$ cat config.mk
export PLATFORM = asap7
export DESIGN_NAME = reg_write_sched
export DESIGN_NICKNAME = d
export VERILOG_FILES = /design/src/rtl/reg_write_sched.sv
export SDC_FILE = /design/constraint.sdc
export NUM_CORES = 1
export LEC_CHECK = 0
export ABC_AREA = 1
export BUFFER_PORTS_ARGS = -buffer_cell BUFx2_ASAP7_75t_R
export CAP_MARGIN = 20
export CORE_ASPECT_RATIO = 1.4
export CORE_MARGIN = 3
export CORE_UTILIZATION = 35
export CORNER = BC
export DETAILED_ROUTE_END_ITERATION = 6
export HOLD_SLACK_MARGIN = 8.0
export PLACE_DENSITY = 0.64
export SLEW_MARGIN = 15
export SYNTH_ARGS = -nofsm -noshare
export SYNTH_HDL_FRONTEND = slang
export SYNTH_SLANG_ARGS = --single-unit
$ cat constraint.sdc
# times in ps, capacitances in fF
create_clock -name clk_i -period 190 [get_ports clk_i]
set_clock_uncertainty 10 [all_clocks]
set_input_delay 57 -clock clk_i [delete_from_list [all_inputs] [get_ports clk_i]]
set_output_delay 57 -clock clk_i [all_outputs]
set_load 2 [all_outputs]
$ cat src/rtl/reg_write_sched.sv
`default_nettype none
// ============================================================================
// Module   : reg_write_sched
// Purpose  : Serializes the E and M writeback results of one instruction onto
//            a single register file write port and flags pending-write hazards.
// Revision : 1.0
// ============================================================================
module reg_write_sched #(
    parameter int         DATA_W = 64,
    parameter logic [3:0] RNONE  = 4'hF
) (
    input  logic              clk_i,
    input  logic              rst_i,
    input  logic              wb_valid_i,
    output logic              wb_ready_o,
    input  logic [3:0]        dstE_i,
    input  logic [DATA_W-1:0] valE_i,
    input  logic [3:0]        dstM_i,
    input  logic [DATA_W-1:0] valM_i,
    output logic              rf_we_o,
    output logic [3:0]        rf_waddr_o,
    output logic [DATA_W-1:0] rf_wdata_o,
    input  logic [3:0]        srcA_i,
    input  logic [3:0]        srcB_i,
    output logic              hazA_o,
    output logic              hazB_o,
    output logic              busy_o
);

    localparam logic [1:0] c_IDLE = 2'd0;
    localparam logic [1:0] c_WR_E = 2'd1;
    localparam logic [1:0] c_WR_M = 2'd2;

    logic [1:0]        r_state;
    logic [1:0]        w_next;
    logic [3:0]        r_dst_e;
    logic [3:0]        r_dst_m;
    logic [DATA_W-1:0] r_val_e;
    logic [DATA_W-1:0] r_val_m;
    logic              w_acc;
    logic              w_m_pending;

    // E is dropped when both results target the same register: M wins.
    function automatic logic [1:0] f_accept_state(input logic [3:0] de, input logic [3:0] dm);
        if (de != RNONE && de != dm)
            return c_WR_E;
        else if (dm != RNONE)
            return c_WR_M;
        else
            return c_IDLE;
    endfunction

    function automatic logic f_haz(input logic [3:0] src, input logic [1:0] st,
                                   input logic [3:0] de, input logic [3:0] dm);
        if (src == RNONE)
            return 1'b0;
        else if (st == c_WR_E)
            return (src == de) || (src == dm);
        else if (st == c_WR_M)
            return src == dm;
        else
            return 1'b0;
    endfunction

    assign w_m_pending = (r_dst_m != RNONE);
    assign wb_ready_o  = !rst_i && ((r_state == c_IDLE) || (r_state == c_WR_M) ||
                                    ((r_state == c_WR_E) && !w_m_pending));
    assign w_acc       = wb_valid_i && wb_ready_o;

    always_comb begin
        w_next = c_IDLE;
        case (r_state)
            c_IDLE:  w_next = w_acc ? f_accept_state(dstE_i, dstM_i) : c_IDLE;
            c_WR_E: begin
                if (w_m_pending)
                    w_next = c_WR_M;
                else if (w_acc)
                    w_next = f_accept_state(dstE_i, dstM_i);
                else
                    w_next = c_IDLE;
            end
            c_WR_M:  w_next = w_acc ? f_accept_state(dstE_i, dstM_i) : c_IDLE;
            default: w_next = c_IDLE;
        endcase
    end

    always_ff @(posedge clk_i) begin
        if (rst_i) begin
            r_state <= c_IDLE;
            r_dst_e <= RNONE;
            r_dst_m <= RNONE;
            r_val_e <= '0;
            r_val_m <= '0;
        end else begin
            r_state <= w_next;
            if (w_acc) begin
                r_dst_e <= dstE_i;
                r_dst_m <= dstM_i;
                r_val_e <= valE_i;
                r_val_m <= valM_i;
            end
        end
    end

    // Write port is driven from registered state only.
    always_comb begin
        rf_we_o    = 1'b0;
        rf_waddr_o = 4'h0;
        rf_wdata_o = '0;
        case (r_state)
            c_WR_E: begin
                rf_we_o    = !rst_i;
                rf_waddr_o = r_dst_e;
                rf_wdata_o = r_val_e;
            end
            c_WR_M: begin
                rf_we_o    = !rst_i;
                rf_waddr_o = r_dst_m;
                rf_wdata_o = r_val_m;
            end
            default: ;
        endcase
    end

    assign busy_o = !rst_i && (r_state != c_IDLE);
    assign hazA_o = !rst_i && f_haz(srcA_i, r_state, r_dst_e, r_dst_m);
    assign hazB_o = !rst_i && f_haz(srcB_i, r_state, r_dst_e, r_dst_m);

endmodule
`default_nettype wire
==> impl_metrics.tcl, run 1 <==
set metrics [dict create \
    cpPeakStageDelay_ps 50 \
    worstSetupPathType "flop to output port" \
    rsz0062_at_grt "true" \
    hpwl_microns 2220 \
    crit_slowest_cell "DFFHQNx2" \
    power.leakage_uw 0.134 \
    core_sq_um 304 \
    synth-compound-area-share 0.250 \
    finalCritPeriodShare 1.47 \
    layout_commonest_cell "BUFx2" \
    worst_pin_slew_ps 222 \
    clk_pin_slew_ps 11 \
    critPathArrivalTime_ps 213 \
    dp_cells 1231 \
    fp.dieH_microns 26.8 \
    wl_per_cell_microns 2.22 \
    ys_seq_elements 138 \
    yosysWarnings 1 \
    drt_wl_total_microns 3450 \
    grt_first_pass_wirelength_microns 5080 \
    gp_congestion 0.534 \
    crit_chain "INVx2 -> NOR2x2 -> BUFx6f -> BUFx4f -> AO22x1 -> BUFx2" \
    drt_iter0_markers 92 \
    cts.sinks 138 \
    drv_slew 0 \
    cts_root_buf "BUFx4" \
    cts_buffers 17 \
    dieArea_sq_um 559 \
    synth_xor_area_frac 0.0282 \
    clockBufferDepth 2 \
    synth.distinct_cells 27 \
    firstDrtPassIters 4 \
    max_freq_ghz 3.57 \
    synth_simple_gate_area_frac 0.236 \
    avgViaCountPerCell 5.96 \
    wl_m4_microns 418 \
    detail-route-antenna-nets 0 \
    grt_pass1_vias 9219 \
    finish.utilization 0.591 \
    syn_area_sq_um 108 \
    period_needed_ps 280 \
    row_count 76 \
    yosys.area_share.adder 0 \
    syn_nets 1012 \
    initial_core_util 0.356 \
    m3_length_microns 1630 \
    num_antenna_cells 0 \
    wl_m2_microns 1140 \
    outcome "finished with violations" \
    syn_avg_cell_area_sq_um 0.125 \
    drv_cap 0 \
    ios 220 \
    ys_seq_area_frac 0.372 \
    area_growth_pct 66.0 \
    clock_latency_ps 63 \
    min_path_type "input port to flop" \
    fin_setup_tns_ps -10287 \
    synthesis.instances 865 \
    startpoint_type "flop" \
    failed_checks "setup timing" \
    worstSetupEndpointType "output port" \
    final_nets 1536 \
    gr-total-overflow 0 \
    cp.required_ps 123 \
    drive_gt1_frac 0.616 \
    cellPowerDensity_mw_per_mm2 18100 \
    pre_cts_ws_ps -32.4 \
    vias 9268 \
    layout_common_cells "BUFx2 (392), NAND2x2 (182), AOI21x1 (140)" \
    hold_viol_final 0 \
    drcViolationCount 0 \
    layout.cells.non_filler 1554 \
    ir_worst_vdd_mv 6.71 \
    synth_comb_area_leader "compound AO/OA/AOI/OAI gates" \
    cp_max_fo 9 \
    htree_levels 4 \
    relSlewSlack 0.307 \
    cts_tree "done" \
    worst_slack_ps -90.1 \
    portBuffers 219 \
    die_w_microns 20.9 \
    grt_max_degree 53 \
    setup_viol 211 \
    grtUsageTotal 0.0729 \
]
==> cells by family (layout without fill, tap and decap cells) <==
family / after synthesis / count (layout)
simple gates: 283 / 283
xor+xnor: 19 / 19
flops: 138 / 138
buf+inv: 202 / 739
compound gates: 223 / 223
==> path summary, 6_finish.rpt <==
check,cells after the start,slack [ps],to,from
max,6,-90,rf_wdata_o[57],r_state[0]
min,4,12,r_val_e[32],valE_i[32]
max reg2reg,11,-38,r_val_m[3],r_state[1]
min reg2reg,3,36,r_val_e[49],r_val_e[49]
==> metrics by stage <==
step / hold slack (ps) / instance area, sq um / power [uW]
2_1_floorplan: 32.2 / 112 / 1650
3_3_place_gp: 36.9 / 131 / 1790
3_5_place_dp: 37.1 / 131 / 1790
4_1_cts: 8.03 / 172 / 3200
5_1_grt: 7.75 / 179 / 3340
6_report: 11.7 / 179 / 3250
==> synth_stat cells, drive strengths merged <==
library cell / n / area, sq um
NOR3: 1 / 0.160
AO22: 64 / 8.40
AOI21: 140 / 16.3
AND3: 4 / 0.350
OAI22: 4 / 0.583
INV: 138 / 6.05
OR2: 1 / 0.0875
OA21: 2 / 0.204
OR4: 1 / 0.102
NAND2: 265 / 23.7
AO21: 2 / 0.175
NOR2: 7 / 0.612
XNOR2: 14 / 2.25
BUF: 64 / 6.20
AND4: 1 / 0.102
AND2: 1 / 0.0875
AOI211: 1 / 0.175
NAND3: 2 / 0.321
DFFHQN: 138 / 40.2
OAI21: 10 / 1.17
XOR2: 5 / 0.802
==> state kept, by name, summed over array words and instances, names as in the netlist <==
name / flops
r_dst_m: 4
r_state: 2
r_dst_e: 4
r_val_e: 64
r_val_m: 64
==> worst max-delay path, delay by kind of cell (launching register included) <==
family                 cells  cell delay [ps]
buffers and inverters      4               64
DFF                        1               50
and+or+nand+nor            1               10
AOI/OAI and AO/OA          1               20
==> layer usage <==
| layer | GRT usage | up-vias |
|---|---|---|
| M5 | 0.0394 | 2 |
| M2 | 0.136 | 4897 |
| M4 | 0.0407 | 135 |
| M1 | - | 3753 |
| M7 | 0 | - |
| M6 | 0 | 0 |
| M3 | 0.142 | 481 |
==> area by class of cell <==
type                    instances  area, sq um
repair inverters                2        0.292
fillers                      1360          124
clock buffers                  24         4.29
inverters                     138         6.21
well taps                     152         4.43
repair buffers                567         56.5
flip-flops and latches        138         40.3
multi-input cells             525         66.7
clock inverters                 8        0.714
==> power by group <==
part,switching [uW],internal [uW]
Combinational,450,473
Clock,482,640
Sequential,23.8,1180
Total,956,2290
==> timing repair <==
action / in CTS / in global routing
gates resized for setup: 286 / 152
hold buffers: 219 / 10
setup buffers: 25 / 27
cloned: 28 / 6
endpoints found under the setup margin: 210 / 211
endpoints found under the hold margin: 136 / 10
pin swaps: 65 / 101
Power figures use the tool's default switching activity.
==> run 2: changes to the inputs <==
- PLACE_DENSITY: 0.64 -> 0.59
- SLEW_MARGIN: 15 -> default
- clock period: 190 -> 290 ps (I/O delays scaled with it)
==> run 2 against run 1 <==
The run still ends with setup timing unresolved. Critical path depth is 2 higher. Non-clock buffer count fell by 286. Count of clock-buffer cells in the layout up 6. Hold slack better by 18 ps. Die area did not move. Largest cell class unchanged.
==> impl_metrics.tcl, run 2 (synthesis results as in run 1) <==
set metrics [dict create \
    grtUsageTotal 0.0619 \
    whs_ps 29.6 \
    initial_core_util 0.356 \
    wl_m2_microns 1080 \
    rsz0062_at_grt "true" \
    power_switching_uw 513 \
    vias 7820 \
    relSlewSlack 0.691 \
    clk_pin_slew_ps 13 \
    whs_path_depth 3 \
    postLayoutCellArea_sq_um 139 \
    startpoint_type "flop" \
    worst_pin_slew_ps 98.7 \
    min_path_type "input port to flop" \
    startpoint "r_state[0]" \
    row_count 76 \
    clockBufferDepth 2 \
    grt_max_degree 87 \
    multi_input_comb_area_sq_um 56.6 \
    grt_first_pass_wirelength_microns 4280 \
    cts_buffers 17 \
    failed_checks "setup timing" \
    clockPowerShare 0.405 \
    hpwl_microns 2220 \
    cts_root_buf "BUFx4" \
    power.leakage_uw 0.0928 \
    num_antenna_cells 0 \
    drive_gt1_frac 0.356 \
    drt_wl_total_microns 2990 \
    ir_worst_vdd_mv 4.60 \
    outcome "finished with violations" \
    max_freq_ghz 3.28 \
    hold_viol_final 0 \
    wl_per_cell_microns 2.36 \
    core_sq_um 304 \
    dieArea_sq_um 559 \
    top_regs "r_val_e x64, r_val_m x64" \
    m3_length_microns 1210 \
    seqCellArea_sq_um 40.3 \
    layout.cells.non_filler 1268 \
    r2r-end "r_val_e[41]" \
    gr-total-overflow 0 \
    final_nets 1250 \
    ios 220 \
    period_needed_ps 305 \
    wl_m4_microns 422 \
    cp.required_ps 193 \
    reg2reg_from "r_state[0]" \
    setup_viol 70 \
    fin_setup_tns_ps -870 \
    worst_slack_ps -15.3 \
    fillers 1597 \
    regToRegSetupSlack_ps 56 \
    area_growth_pct 28.9 \
    cts.sinks 138 \
    postPlaceCellArea_sq_um 126 \
    drv_slew 0 \
    endpoint "hazB_o" \
    layout_common_cells "NAND2x1 (256), BUFx2 (174), AOI21x1 (140)" \
    htree_levels 4 \
    fp.dieH_microns 26.8 \
    hold_buffers 0 \
    gp_congestion 0.549 \
    drv_cap 0 \
    cts_tree "done" \
    cp_max_fo 4 \
    internal-power_uw 1440 \
    critPathArrivalTime_ps 208 \
    finalCritPeriodShare 1.05 \
    reg2reg_depth 9 \
    cellPowerDensity_mw_per_mm2 14000 \
    clock_latency_ps 62 \
    detail-route-antenna-nets 0 \
    avgViaCountPerCell 6.17 \
    portBuffers 219 \
    worstSetupEndpointType "output port" \
    finish.utilization 0.459 \
    sequentialPowerShare 0.404 \
    comb_power_share 0.191 \
    drt_iter0_markers 73 \
    grt_pass1_vias 7348 \
    firstDrtPassIters 3 \
    die_w_microns 20.9 \
    worstSetupPathType "flop to output port" \
    layout_commonest_cell "NAND2x1" \
    p_sw_frac 0.262 \
    drcViolationCount 0 \
    dp_cells 1207 \
]
[run 2: cell count changes in the layout (fill, tap and decap cells not counted), sizes merged]
cell  before  now
NOR2       7    9
BUF      591  311
INV      148  140
[run 2: cell type report]
| cell class | count | share of cell area |
|---|---|---|
| Clock buffer | 30 | 0.0386 |
| Inverter | 138 | 0.0444 |
| Tap cell | 152 | 0.0318 |
| Clock inverter | 2 | 0.00126 |
| Sequential cell | 138 | 0.290 |
| Timing Repair Buffer | 281 | 0.188 |
| Multi-Input combinational cell | 527 | 0.406 |
[run 2: per-layer routing]
metal  vias up  global-route usage  part of all wire
M1        3184                   -                 -
M2        4121               0.120              0.36
M3         387               0.103              0.40
M4         128              0.0465              0.14
M5           0              0.0392             0.094
M6           0                   0                 0
M7           -                   0                 0
[run 2: through the flow]
step           setup WS, ps  total power (uW)
6_report              -15.3              1950
5_1_grt               -28.1              2010
4_1_cts               -19.2              1950
3_5_place_dp           5.43              1150
3_3_place_gp           5.65              1150
2_1_floorplan          14.8              1050
[run 2: worst min path at each step]
stage,startpoint,to,slack (ps)
5_1_grt,valM_i[16],r_val_m[16],24
6_report,valE_i[14],r_val_e[14],30
3_5_place_dp,r_val_e[11],r_val_e[11],37
2_1_floorplan,r_dst_e[1],r_dst_e[1],32
3_3_place_gp,r_val_e[20],r_val_e[20],37
4_1_cts,valM_i[62],r_val_m[62],26
[run 2: timing repair]
action                     CTS  global route
cloned                       3             8
hold endpoints to repair     0             0
gates resized for setup     55           107
setup endpoints to repair   71            71
setup buffers               11             6
pin swaps                   14            18
[run 2: critical path, stage by stage, from the launching register on]
cell and delay, ps:
DFFHQNx1 41, BUFx3 20, BUFx3 14, OAI21x1 8
INVx1 11, OA21x2 19, NAND2x1 8, AOI21x1 9
BUFx3 15
[run 2: power groups by stage]
stage,Combinational (uW),Sequential (uW),Clock [uW]
floorplan,249,805,0
global placement,336,810,0
detailed placement,337,810,0
CTS,353,789,808
global route,392,790,832
finish,374,789,792
==> run 3: changes to the inputs <==
- CTS_CLUSTER_DIAMETER: default -> 8
- RECOVER_POWER: default -> 25
==> run 3 against run 2 <==
The flow still finishes with violations (setup timing). Global-route usage unchanged. Register-to-register slack worse by 39 ps. Final area down 0.36%. Hold slack about the same. Sequential share of layout area up 0.10 points. Critical path type unchanged.
==> impl_metrics.tcl, run 3 (synthesis results as in run 1) <==
set metrics [dict create \
    hold_viol_final 0 \
    reg2reg_depth 9 \
    grt_pass1_vias 7348 \
    failed_checks "setup timing" \
    critPathArrivalTime_ps 208 \
    drv_cap 0 \
    grtUsageTotal 0.0619 \
    cts_tree "done" \
    min_path_type "input port to flop" \
    power.leakage_uw 0.0922 \
    fp.dieH_microns 26.8 \
    drcViolationCount 0 \
    reg2reg_from "r_state[0]" \
    drv_slew 0 \
    r2r-end "r_state[1]" \
    layout_common_cells "NAND2x1 (256), BUFx2 (179), AOI21x1 (140)" \
    portBuffers 219 \
    worstSetupPathType "flop to output port" \
    crit_slowest_cell "DFFHQNx1" \
    pre_cts_ws_ps 5.43 \
    dieArea_sq_um 559 \
    htree_levels 4 \
    top_regs "r_val_e x64, r_val_m x64" \
    cp.required_ps 193 \
    final_nets 1250 \
    gr-total-overflow 0 \
    startpoint_type "flop" \
    drt_wl_total_microns 2990 \
    detail-route-antenna-nets 0 \
    clk_pin_slew_ps 13 \
    hold_path_end "r_val_e[14]" \
    avgViaCountPerCell 6.17 \
    hpwl_microns 2220 \
    ir_worst_vdd_mv 4.60 \
    clockBufferDepth 2 \
    firstDrtPassIters 5 \
    num_antenna_cells 0 \
    gp_congestion 0.549 \
    ios 220 \
    finalCritPeriodShare 1.05 \
    grt_max_degree 87 \
    regToRegSetupSlack_ps 17 \
    die_w_microns 20.9 \
    cts_root_buf "BUFx4" \
    cellPowerDensity_mw_per_mm2 14100 \
    period_needed_ps 305 \
    drive_gt1_frac 0.355 \
    worstSetupEndpointType "output port" \
    initial_core_util 0.356 \
    fin_setup_tns_ps -888 \
    crit_chain "BUFx3 -> NOR2x2 -> BUFx6f -> BUFx4f -> AO22x2 -> BUFx6f" \
    relSlewSlack 0.656 \
    core_sq_um 304 \
    vias 7827 \
    cp_common_cell "BUFx6f" \
    grt_first_pass_wirelength_microns 4280 \
    total_power_uw 1950 \
    clock_latency_ps 62 \
    cts.sinks 138 \
    max_freq_ghz 3.27 \
    row_count 76 \
    layout_commonest_cell "NAND2x1" \
    wl_per_cell_microns 2.36 \
    hold_buffers 0 \
    whs_path_depth 3 \
    cpPeakStageDelay_ps 42 \
    rsz0062_at_grt "true" \
    min_from "valE_i[14]" \
    cp_max_fo 6 \
    outcome "finished with violations" \
    drt_iter0_markers 69 \
    area_growth_pct 28.4 \
    cts_buffers 17 \
    finish.utilization 0.457 \
    worst_slack_ps -15.4 \
    setup_viol 70 \
    worst_pin_slew_ps 110 \
    fillers 1596 \
]
run 3: changes by cell type in the layout (fill, tap and decap cells not counted):
cell,change
BUFx2,+5
BUFx6f,-5
NOR3x1,+1
NOR3x2,-1
run 3: what timing repair did:
item	in CTS	in global routing
setup buffers	11	6
pin swaps	14	18
endpoints found under the setup margin	71	71
gates resized for setup	55	107
gates cloned	3	8
run 3: metal layers:
layer	wire length, microns	track usage	part of all wire
M2	1080	0.120	0.36
M3	1210	0.103	0.40
M4	421	0.0465	0.14
M5	280	0.0392	0.094
M6	0	0	0
M7	0	0	0
run 3: metrics by stage:
step	cells	hold WS (ps)	cell area [sq um]
final	1268	29.6	139
after CTS	1253	26.0	135
after global routing	1268	24.2	139
after global placement	1207	36.7	126
after detailed placement	1207	37.0	126
after floorplan	865	32.2	108
run 3: worst max path at each step:
stage | depth (start not counted) | slack [ps] | startpoint | endpoint
final | 6 | -15 | r_state[0] | rf_wdata_o[29]
after CTS | 6 | -19 | r_state[0] | hazA_o
after global placement | 8 | 6 | rst_i | hazB_o
after detailed placement | 8 | 5 | rst_i | hazB_o
after floorplan | 7 | 15 | rst_i | hazB_o
after global routing | 5 | -28 | r_state[1] | rf_wdata_o[57]
run 3: critical path: cells and delay by family (launching register included):
family | cells | cell delay, ps
simple gates | 1 | 12
buf+inv | 4 | 69
flops | 1 | 42
compound gates | 1 | 20
run 3: cell type report:
type / count / area (sq um) / share of cell area
clock inverters: 2 / 0.175 / 0.00126
flip-flops and latches: 138 / 40.3 / 0.291
multi-input cells: 527 / 56.5 / 0.407
clock buffers: 30 / 5.38 / 0.0388
well taps: 152 / 4.43 / 0.0319
inverters: 138 / 6.18 / 0.0445
repair buffers: 281 / 25.8 / 0.186
run 3: where the power goes:
group          internal, uW  switching [uW]
combinational           164             206
sequential              772            16.9
clock                   503             289
total                  1440             512
